**config.mk**
```make
export PLATFORM = ihp-sg13g2
export DESIGN_NAME = hazard_ctrl
export DESIGN_NICKNAME = d
export VERILOG_FILES = /design/src/rtl/hazard_ctrl.sv
export SDC_FILE = /design/constraint.sdc
export NUM_CORES = 1
export LEC_CHECK = 0
export BUFFER_PORTS_ARGS = -buffer_cell sg13g2_buf_2
export CAP_MARGIN = 20
export CORE_ASPECT_RATIO = 1.4
export CORE_UTILIZATION = 51
export DETAILED_ROUTE_END_ITERATION = 16
export HOLD_SLACK_MARGIN = 0.05
export PLACE_DENSITY = 0.83
export SYNTH_ARGS = -nofsm -noshare
export SYNTH_HDL_FRONTEND = slang
export SYNTH_SLANG_ARGS = --single-unit
```
**constraint.sdc**
```tcl
create_clock -name clk -period 4.7 [get_ports clk]
set_input_delay 0.47 -clock clk [delete_from_list [all_inputs] [get_ports clk]]
set_output_delay 0.47 -clock clk [all_outputs]
set_load 0.005 [all_outputs]
```
**src/rtl/hazard_ctrl.sv**
```systemverilog
// Hazard/sequencing controller for the 5-stage RV32I pipeline: stage enables,
// bubbles, registered forwarding selects and stall/flush performance counters.
module hazard_ctrl #(
  parameter int CNT_W = 32
) (
  input  logic             clk,
  input  logic             rst,
  input  logic             id_valid,
  input  logic [4:0]       id_rs1,
  input  logic [4:0]       id_rs2,
  input  logic [4:0]       id_rd,
  input  logic [2:0]       id_valid_reg,
  input  logic             id_reg_write,
  input  logic             id_mem_read,
  input  logic             id_mem_write,
  input  logic             ex_redirect,
  input  logic             dmem_ready,
  output logic             pc_en,
  output logic             ifid_en,
  output logic             ifid_flush,
  output logic             idex_en,
  output logic             idex_flush,
  output logic             exmem_en,
  output logic             memwb_en,
  output logic [1:0]       fwd_a,
  output logic [1:0]       fwd_b,
  output logic [CNT_W-1:0] stall_count,
  output logic [CNT_W-1:0] flush_count
);

  typedef enum logic [1:0] {
    RUN      = 2'd0,
    LU_STALL = 2'd1,
    MEM_WAIT = 2'd2
  } state_t;

  typedef struct packed {
    logic       v;
    logic [4:0] rd;
    logic       rw;
    logic       mr;
    logic       mw;
  } shadow_t;

  localparam logic [CNT_W-1:0] CNT_ONE = CNT_W'(1);

  state_t     state_r;
  shadow_t    ex_r;
  shadow_t    mem_r;
  shadow_t    id_s;
  logic       mem_busy_s;
  logic       load_use_s;
  logic [1:0] fwd_a_s;
  logic [1:0] fwd_b_s;

  // EX is nearer than MEM, so it wins; a load in EX cannot forward yet.
  function automatic logic [1:0] fwd_sel(input logic use_src, input logic [4:0] rs,
                                         input shadow_t ex, input shadow_t mem);
    logic [1:0] sel;
    if (use_src && ex.v && ex.rw && !ex.mr && (ex.rd == rs)) begin
      sel = 2'd1;
    end else if (use_src && mem.v && mem.rw && (mem.rd == rs)) begin
      sel = 2'd2;
    end else begin
      sel = 2'd0;
    end
    return sel;
  endfunction

  // Decode controls of the ID instruction, hazard detection and forward selects.
  always_comb begin
    id_s.v  = id_valid;
    id_s.rd = id_rd;
    id_s.rw = id_reg_write && id_valid_reg[0] && (id_rd != 5'd0);
    id_s.mr = id_mem_read;
    id_s.mw = id_mem_write;
    mem_busy_s = mem_r.v && (mem_r.mr || mem_r.mw) && !dmem_ready;
    load_use_s = ex_r.v && ex_r.mr && ex_r.rw && id_valid &&
                 ((id_valid_reg[1] && (id_rs1 == ex_r.rd)) ||
                  (id_valid_reg[2] && (id_rs2 == ex_r.rd)));
    fwd_a_s = fwd_sel(id_valid_reg[1], id_rs1, ex_r, mem_r);
    fwd_b_s = fwd_sel(id_valid_reg[2], id_rs2, ex_r, mem_r);
  end

  // Zero-latency enables and flushes: reset > freeze > redirect > load-use > normal.
  always_comb begin
    pc_en      = 1'b1;
    ifid_en    = 1'b1;
    ifid_flush = 1'b0;
    idex_en    = 1'b1;
    idex_flush = 1'b0;
    exmem_en   = 1'b1;
    memwb_en   = 1'b1;
    if (rst || mem_busy_s) begin
      pc_en    = 1'b0;
      ifid_en  = 1'b0;
      idex_en  = 1'b0;
      exmem_en = 1'b0;
      memwb_en = 1'b0;
    end else if (ex_redirect) begin
      ifid_flush = 1'b1;
      idex_flush = 1'b1;
    end else if (load_use_s) begin
      pc_en      = 1'b0;
      ifid_en    = 1'b0;
      idex_flush = 1'b1;
    end else begin
      pc_en = 1'b1;
    end
  end

  // State, stage shadows, registered forward selects and counters.
  // Forwarding never looks at WB (register file writes before it reads), so no WB shadow is kept.
  always_ff @(posedge clk or posedge rst) begin
    if (rst) begin
      state_r     <= RUN;
      ex_r        <= '0;
      mem_r       <= '0;
      fwd_a       <= 2'd0;
      fwd_b       <= 2'd0;
      stall_count <= '0;
      flush_count <= '0;
    end else begin
      if (mem_busy_s) begin
        state_r <= MEM_WAIT;
      end else if (load_use_s && !ex_redirect) begin
        state_r <= LU_STALL;
      end else begin
        state_r <= RUN;
      end
      if (!pc_en) begin
        stall_count <= stall_count + CNT_ONE;
      end
      if (!mem_busy_s) begin
        mem_r <= ex_r;
        if (idex_flush) begin
          ex_r  <= '0;
          fwd_a <= 2'd0;
          fwd_b <= 2'd0;
        end else begin
          ex_r  <= id_s;
          fwd_a <= fwd_a_s;
          fwd_b <= fwd_b_s;
        end
        if (ex_redirect) begin
          flush_count <= flush_count + CNT_ONE;
        end
      end
    end
  end

endmodule

```
==> impl_metrics.tcl, run 1 <==
set metrics [dict create \
    setup_viol 0 \
    drive_gt1_share_pct 22.4 \
    setup_ws_ns 2.52 \
    dieArea_um2 24400 \
    power_frac_seq_pct 55.2 \
    yosys_warnings 1 \
    multi_input_comb_area_um2 2980 \
    power_density_nw_per_um2 231 \
    fanout_violations 1 \
    insertion_delay_ns 0.29 \
    tns_ns 0 \
    syn_nets 420 \
    p_switching_mw 0.410 \
    gp_congestion 0.547 \
    p_sw_share_pct 19.1 \
    p_leak_nw 373 \
    min_path_type "reg2reg" \
    cts_tree "built" \
    fin_skew_ns 0.00853 \
    crit_top_cell "buf_2" \
    crit_required_ns 4.23 \
    tap_cells 0 \
    synth-seq-cells 86 \
    synth_cell_types 26 \
    first_iter_violations 202 \
    post_cts_resize_count 0 \
    dr_wl_metal4_um 570 \
    wl_metal2_um 8190 \
    grtUsageTotal_pct 8.19 \
    pwr-share-comb_pct 10.4 \
    wirelength_um 14300 \
    outcome "complete, but fails checks" \
    synth_cells 394 \
    critPathCaptureType "output pin" \
    antenna_found_initial 0 \
    seq_area_frac_synth_pct 56.5 \
    path_cells "buf_2 > xor2_1 > nor4_1 > a221oi_1 > or2_1 > buf_2" \
    slowest_delay_ns 0.39 \
    top_layer "Metal5" \
    root_buffer "buf_8" \
    pre_cts_ws_ns 2.40 \
    seq_area_um2 4210 \
    syn2layout_area_growth_pct 24.3 \
    die_h_um 178 \
    slowest_stage "nor4_1" \
    fillers 691 \
    power_frac_clock_pct 34.4 \
    die_x_um 137 \
    wl_metal3_um 5530 \
    worst_pin_slew_ns 0.459 \
    drv_cap 0 \
    vdd_ir_drop_max_v 0.00262 \
    num_vias 3308 \
    cts_max_path_buffers 2 \
    relSlewSlack_pct 81.7 \
    clkSinkCount 86 \
    drt_pass1_iterations 5 \
    coreArea_um2 14200 \
    fin_crit_sh_pct 46.4 \
    post_drt_wl_per_cell_um 26.7 \
    total_power_mw 2.15 \
    cp_max_fo 7 \
    synth_area_um2 7460 \
    cts_setup_buffers 0 \
    vias_per_cell 6.17 \
    slew_viol_final 0 \
    grt_pass1_wl_um 22600 \
    grt_max_degree 17 \
    worst-setup-path-type "in2out" \
    ctsHoldBuffers 0 \
    internal_power_mw 1.74 \
    antennaDiodeCount 0 \
    port_buffers 100 \
    htree_levels 4 \
    io_pins 101 \
    start_util_pct 52.4 \
    hpwl_um 11200 \
    finalHoldViolations 0 \
    drc_errors 0 \
    antenna_left 0 \
    fin_crit_ns 2.18 \
    syn_avg_cell_area_um2 18.9 \
    violations "fanout limit" \
    clk_pin_slew_ns 0.03 \
    cts_made_buffers 17 \
    max_freq_mhz 459 \
    rsz0062_at_grt "false" \
    grt_pass1_vias 3324 \
    cp.arrival_ns 1.71 \
    grt_overflow 0 \
    rows 37 \
    fin_nets 554 \
    worstSetupStartpointType "input port" \
]
[placed cells by master (no fill, tap or decap), drive strengths merged, types with 2 or more instances in the layout]
cell type	count
inv	40
nand2b	4
mux2	8
nand3	17
and3	2
and2	2
or2	3
nor4	23
o21ai	19
xnor2	30
nor2	16
dfrbpq	86
nand2	31
nor3	25
xor2	54
and4	4
nand4	20
buf	146
a221oi	2
[metrics by stage]
step           instance area [um^2]  cells  hold WS [ns]  util [%]
3_5_place_dp                   8470    509         0.278      59.5
5_1_grt                        9280    536         0.297      65.2
2_1_floorplan                  7460    394         0.263         -
6_report                       9280    536         0.283      65.2
4_1_cts                        9280    536         0.288      65.2
3_3_place_gp                   8470    509         0.267      59.5
[registers in the layout, summed over array words and instances, names as in the netlist]
signal and count:
fwd_b 2, stall_count 32, flush_count 32, fwd_a 2
mem_r 9, ex_r 9
[final timing paths]
kind / depth (start not counted) / to / slack [ns] / startpoint
max in group asynchronous: 6 / mem_r[5] / 3.33 / rst
min in group asynchronous: 3 / mem_r[2] / 0.66 / rst
max: 6 / pc_en / 2.52 / id_rs2[1]
min: 1 / flush_count[31] / 0.28 / flush_count[31]
min reg2reg: 1 / flush_count[31] / 0.28 / flush_count[31]
max reg2reg: 8 / stall_count[8] / 2.62 / ex_r[4]
[power by group through the flow]
stage | Combinational (mW) | Sequential (mW) | Clock, mW
after detailed placement | 0.223 | 1.19 | 0
after global routing | 0.246 | 1.20 | 0.775
after global placement | 0.215 | 1.19 | 0
after CTS | 0.225 | 1.19 | 0.747
after floorplan | 0.117 | 1.18 | 0
final | 0.224 | 1.18 | 0.739
[logic make-up (layout without fill, tap and decap cells)]
logic type / count (synthesis) / after routing / synth area share (%)
AOI/OAI and AO/OA: 23 / 23 / 2.97
xor gates and xnor gates: 84 / 84 / 16.3
buffers and inverters: 44 / 186 / 3.65
and+or+nand+nor: 149 / 149 / 18.6
DFF: 86 / 86 / 56.5
muxes: 8 / 8 / 1.95
[synthesized netlist by cell type]
cell      instances  area (um^2)
a21oi_1           1         9.07
a221oi_1          2         29.0
a22oi_1           1         10.8
and2_1            2         18.1
and3_1            2         25.4
and4_1            2         29.0
and4_2            2         32.7
buf_1            13         94.3
buf_4             1         14.5
dfrbpq_1         86         4210
inv_1            30          163
mux2_1            8          145
nand2_1          31          225
nand2b_1          4         36.3
nand3_1          17          154
nand3b_1          1         12.7
nand4_1          20          218
nor2_1           16          116
nor2b_1           1         9.07
nor3_1           25          227
nor4_1           22          240
nor4_2            1         21.8
o21ai_1          19          172
or2_1             3         27.2
xnor2_1          30          435
xor2_1           54          784
[metal layers]
layer	track usage, %	vias up
Metal2	23.5	1510
Metal5	0	-
Metal1	-	1690
Metal4	0.195	2
Metal3	10.9	106
[critical path, delay by kind of cell]
family          cells  cell delay (ns)
compound gates      1             0.37
buf+inv             2             0.17
xor+xnor            1             0.10
simple gates        2             0.60
[layout make-up]
class                      count  area share [%]
timing repair buffer         129            12.1
inverter                      30            1.76
sequential                    86            45.4
multi-input combinational    264            32.1
clock buffer                  17            8.08
clock inverter                10           0.587
Note: power is estimated with default switching activity, not from simulation.
==> run 2, diff against run 1 <==
==> constraint.sdc (replaced) <==
create_clock -name clk -period 2.2 [get_ports clk]
set_input_delay 0.22 -clock clk [delete_from_list [all_inputs] [get_ports clk]]
set_output_delay 0.22 -clock clk [all_outputs]
set_load 0.005 [all_outputs]
==> run 2 against run 1 <==
The run still ends with fanout limit unresolved; clock skew increased by 0.00069 ns; worst hold slack got worse by 0.18 ns; sequential power grew 110%; power up 110%; routed wire length shrank 1.1%; combinational power up 120%; clock-buffer cell count unchanged; die area stayed put; non-clock buffer count up 1; worst setup slack worse by 2.2 ns.
==> impl_metrics.tcl, run 2 (synthesis results as in run 1) <==
set metrics [dict create \
    grt_pass1_vias 3321 \
    power_density_nw_per_um2 494 \
    fin_nets 555 \
    clk_pin_slew_ns 0.03 \
    finalHoldViolations 0 \
    first_iter_violations 173 \
    fanout_violations 1 \
    post_cts_resize_count 0 \
    drv_cap 0 \
    dieArea_um2 24400 \
    grt_max_degree 17 \
    gp_congestion 0.545 \
    rsz0062_at_grt "false" \
    cts_tree "built" \
    vias_per_cell 6.04 \
    clkSinkCount 86 \
    drive_gt1_share_pct 22.5 \
    worst_r2r_startpoint "stall_count[0]" \
    syn2layout_area_growth_pct 24.4 \
    root_buffer "buf_8" \
    critPathCaptureType "output pin" \
    cts_setup_buffers 0 \
    min_to "ex_r[1]" \
    min_path_type "in2reg" \
    tns_ns 0 \
    setup_ws_ns 0.278 \
    total_power_mw 4.59 \
    fin_skew_ns 0.00921 \
    port_buffers 100 \
    worstSetupStartpointType "flop" \
    antenna_found_initial 0 \
    worst_hold_startpoint "id_mem_read" \
    cp_max_fo 8 \
    outcome "complete, but fails checks" \
    insertion_delay_ns 0.30 \
    die_h_um 178 \
    p_leak_nw 373 \
    top_regs "flush_count (32), stall_count (32)" \
    num_vias 3242 \
    antennaDiodeCount 0 \
    reg2reg_depth 6 \
    post_drt_wl_per_cell_um 26.3 \
    cts_max_path_buffers 2 \
    die_x_um 137 \
    start_util_pct 52.4 \
    wirelength_um 14100 \
    final_cell_mix "buf_2 (100), dfrbpq_1 (86), xor2_1 (54)" \
    cp.arrival_ns 1.70 \
    rows 37 \
    relSlewSlack_pct 84.5 \
    coreArea_um2 14200 \
    violations "fanout limit" \
    io_pins 101 \
    setup_viol 0 \
    holdPathStages 3 \
    crit_required_ns 1.98 \
    drt_pass1_iterations 4 \
    r2r-end "stall_count[24]" \
    cts_made_buffers 17 \
    antenna_left 0 \
    worst-setup-path-type "reg2out" \
    drc_errors 0 \
    worst_pin_slew_ns 0.390 \
    max_freq_mhz 520 \
    timing.reg2reg.setup_slack_ns 0.47 \
    tap_cells 0 \
    fin_crit_sh_pct 87.4 \
    ctsHoldBuffers 0 \
    htree_levels 4 \
    grtUsageTotal_pct 8.10 \
    slew_viol_final 0 \
    fin_crit_ns 1.92 \
    grt_overflow 0 \
    final_common_cell "buf_2" \
    grt_pass1_wl_um 22000 \
    vdd_ir_drop_max_v 0.00702 \
    hpwl_um 10900 \
    pre_cts_ws_ns 0.500 \
]
-- run 2: how the worst max path moves through the flow --
stage / start / slack (ns) / to / cells after the start
2_1_floorplan: rst / 0.44 / stall_count[1] / 7
3_3_place_gp: id_rs2[1] / 0.56 / ifid_en / 7
3_5_place_dp: id_rs2[1] / 0.50 / stall_count[11] / 7
4_1_cts: ex_r[6] / 0.26 / pc_en / 6
5_1_grt: ex_r[6] / 0.1 / ifid_en / 6
6_report: ex_r[6] / 0.28 / pc_en / 6
-- run 2: worst max-delay path, stage by stage, from the launching register on --
cell and delay (ns):
dfrbpq_1 0.22, xor2_1 0.12, nor4_1 0.33, a221oi_1 0.29, buf_1 0.19, or2_1 0.16
buf_2 0.09
-- run 2: metrics by stage --
step	hold WS (ns)	cell area, um^2	utilization, %	cells
2_1_floorplan	0.263	7460	-	394
3_3_place_gp	0.268	8480	59.6	510
3_5_place_dp	0.275	8480	59.6	510
4_1_cts	0.0907	9280	65.2	537
5_1_grt	0.0863	9280	65.2	537
6_report	0.107	9280	65.2	537
-- run 2: report_power, final --
| part | internal [mW] | total, mW | switching, mW |
|---|---|---|---|
| clock | 1.10 | 1.58 | 0.482 |
| sequential | 2.37 | 2.52 | 0.153 |
| combinational | 0.243 | 0.485 | 0.242 |
-- run 2: final cells by class --
cell class | instances | area (um^2)
Clock inverter | 10 | 54.4
Inverter | 30 | 165
Sequential cell | 86 | 4210
Multi-Input combinational cell | 264 | 2980
Timing Repair Buffer | 130 | 1120
Fill cell | 680 | 4950
Clock buffer | 17 | 749
-- run 2: metal layers --
metal / wire (um) / vias up / global-route usage [%]
Metal1: - / 1690 / -
Metal5: 0 / - / 0
Metal3: 5490 / 78 / 11.3
Metal4: 468 / 0 / 0.565
Metal2: 8180 / 1474 / 22.3
==> run 3, diff against run 2 <==
--- a/config.mk
+++ b/config.mk
@@ -9,9 +9,11 @@
 export CAP_MARGIN = 20
 export CORE_ASPECT_RATIO = 1.4
 export CORE_UTILIZATION = 51
+export CTS_BUF_LIST = sg13g2_buf_4 sg13g2_buf_8
 export DETAILED_ROUTE_END_ITERATION = 16
 export HOLD_SLACK_MARGIN = 0.05
 export PLACE_DENSITY = 0.83
+export SLEW_MARGIN = 20
 export SYNTH_ARGS = -nofsm -noshare
 export SYNTH_HDL_FRONTEND = slang
 export SYNTH_SLANG_ARGS = --single-unit
==> run 3 against run 2 <==
The flow still finishes with violations (fanout limit); first-iteration DRC count is 17% higher; non-clock buffer count stayed put; final area is 3.8% lower; sequential cell count stayed put; final cell count stayed put; clock power is 38% lower; die area stayed put; clock-buffer cell count stayed put; critical path depth stayed put; power is 13% lower; worst hold slack better by 0.057 ns; via count is 0.74% higher.
==> impl_metrics.tcl, run 3 (synthesis results as in run 1) <==
set metrics [dict create \
    final_common_cell "buf_2" \
    max_freq_mhz 536 \
    die_x_um 137 \
    internal_power_mw 3.19 \
    die_h_um 178 \
    root_buffer "buf_8" \
    min_to "ex_r[1]" \
    tns_ns 0 \
    critPathCaptureType "output pin" \
    worst-setup-path-type "reg2out" \
    worst_pin_slew_ns 0.393 \
    hold_ws_ns 0.164 \
    tap_cells 0 \
    cts_setup_buffers 0 \
    timing.reg2reg.setup_slack_ns 0.47 \
    worst_hold_startpoint "id_mem_read" \
    grt_pass1_wl_um 21800 \
    power_frac_clock_pct 24.5 \
    grtUsageTotal_pct 8.07 \
    io_pins 101 \
    violations "fanout limit" \
    cp_max_fo 8 \
    dpl_cell_area_um2 8480 \
    port_buffers 100 \
    setup_viol 0 \
    antenna_left 0 \
    r2r-end "stall_count[24]" \
    holdPathStages 3 \
    drive_gt1_share_pct 22.5 \
    post_drt_wl_per_cell_um 26.1 \
    power_frac_seq_pct 63.4 \
    rows 37 \
    syn2layout_area_growth_pct 19.7 \
    seq_area_um2 4210 \
    fin_nets 555 \
    clkSinkCount 86 \
    grt_pass1_vias 3294 \
    clk_pin_slew_ns 0.03 \
    worstSetupStartpointType "flop" \
    insertion_delay_ns 0.23 \
    grt_overflow 0 \
    vdd_ir_drop_max_v 0.00587 \
    drv_cap 0 \
    num_vias 3266 \
    wl_metal3_um 5580 \
    utilization_pct 62.8 \
    wirelength_um 14000 \
    final_cell_mix "buf_2 (100), dfrbpq_1 (86), xor2_1 (54)" \
    crit_required_ns 1.98 \
    multi_input_comb_area_um2 2980 \
    final_area_um2 8940 \
    antenna_found_initial 0 \
    fin_skew_ns 0.00661 \
    fillers 706 \
    drc_errors 0 \
    relSlewSlack_pct 84.3 \
    min_path_type "in2reg" \
    dieArea_um2 24400 \
    top_regs "flush_count (32), stall_count (32)" \
    antennaDiodeCount 0 \
    hpwl_um 10900 \
    start_util_pct 52.4 \
    htree_levels 4 \
    reg2reg_depth 6 \
    p_leak_nw 384 \
    slew_viol_final 0 \
    wl_metal2_um 8030 \
    fin_crit_ns 1.87 \
    p_sw_share_pct 19.9 \
    dr_wl_metal4_um 393 \
    cts_made_buffers 17 \
    post_cts_resize_count 0 \
    worst_r2r_startpoint "stall_count[0]" \
    gp_congestion 0.545 \
    power_density_nw_per_um2 445 \
    pwr-share-comb_pct 12.1 \
    coreArea_um2 14200 \
    finalHoldViolations 0 \
    cts_max_path_buffers 2 \
    outcome "complete, but fails checks" \
    drt_pass1_iterations 4 \
    fin_crit_sh_pct 84.8 \
    cp.arrival_ns 1.65 \
    p_switching_mw 0.791 \
    first_iter_violations 202 \
    fanout_violations 1 \
    vias_per_cell 6.08 \
    cts_tree "built" \
    ctsHoldBuffers 0 \
    rsz0062_at_grt "false" \
    grt_max_degree 17 \
]
## run 3: cell types whose count changed in the layout (fill, tap and decap cells not counted)
| cell | change |
|---|---|
| buf_16 | -16 |
| buf_8 | +16 |
## run 3: stage by stage
| stage | worst slack [ns] | instances | power, mW |
|---|---|---|---|
| 2_1_floorplan | 0.445 | 394 | 2.76 |
| 3_3_place_gp | 0.555 | 510 | 3.00 |
| 3_5_place_dp | 0.500 | 510 | 3.02 |
| 4_1_cts | 0.323 | 537 | 4.00 |
| 5_1_grt | 0.158 | 537 | 4.13 |
| 6_report | 0.334 | 537 | 3.98 |
## run 3: layout make-up
| cell class | count | share of cell area [%] |
|---|---|---|
| multi-input cells | 264 | 33.3 |
| clock buffers | 17 | 4.49 |
| repair buffers | 130 | 12.6 |
| flip-flops and latches | 86 | 47.1 |
| clock inverters | 10 | 0.609 |
| inverters | 30 | 1.85 |
## run 3: worst max-delay path, cell delays in order, from the launching register on
cell      delay (ns)
dfrbpq_1        0.22
xor2_1          0.12
nor4_1          0.33
a221oi_1        0.29
buf_1           0.20
or2_1           0.16
buf_2           0.09
## run 3: worst max path at each step
stage                    from               to  slack (ns)
finish                ex_r[6]          ifid_en        0.33
global route          ex_r[6]          ifid_en        0.16
global placement    id_rs2[1]          ifid_en        0.56
detailed placement  id_rs2[1]  stall_count[11]        0.50
CTS                   ex_r[6]            pc_en        0.32
floorplan                 rst   stall_count[1]        0.44
## run 3: power by group through the flow
stage	Clock, mW	Combinational [mW]	Sequential [mW]
final	0.975	0.483	2.52
after global routing	1.06	0.534	2.54
after CTS	0.991	0.488	2.52
after detailed placement	0	0.485	2.54
after global placement	0	0.475	2.53
after floorplan	0	0.251	2.51
## run 3: metal layers
layer   vias up  track usage [%]  part of all wire [%]
Metal5        -                0                     0
Metal4        2            0.409                   2.8
Metal3       66             11.3                    40
Metal2     1504             22.2                    57
Metal1     1694                -                     -
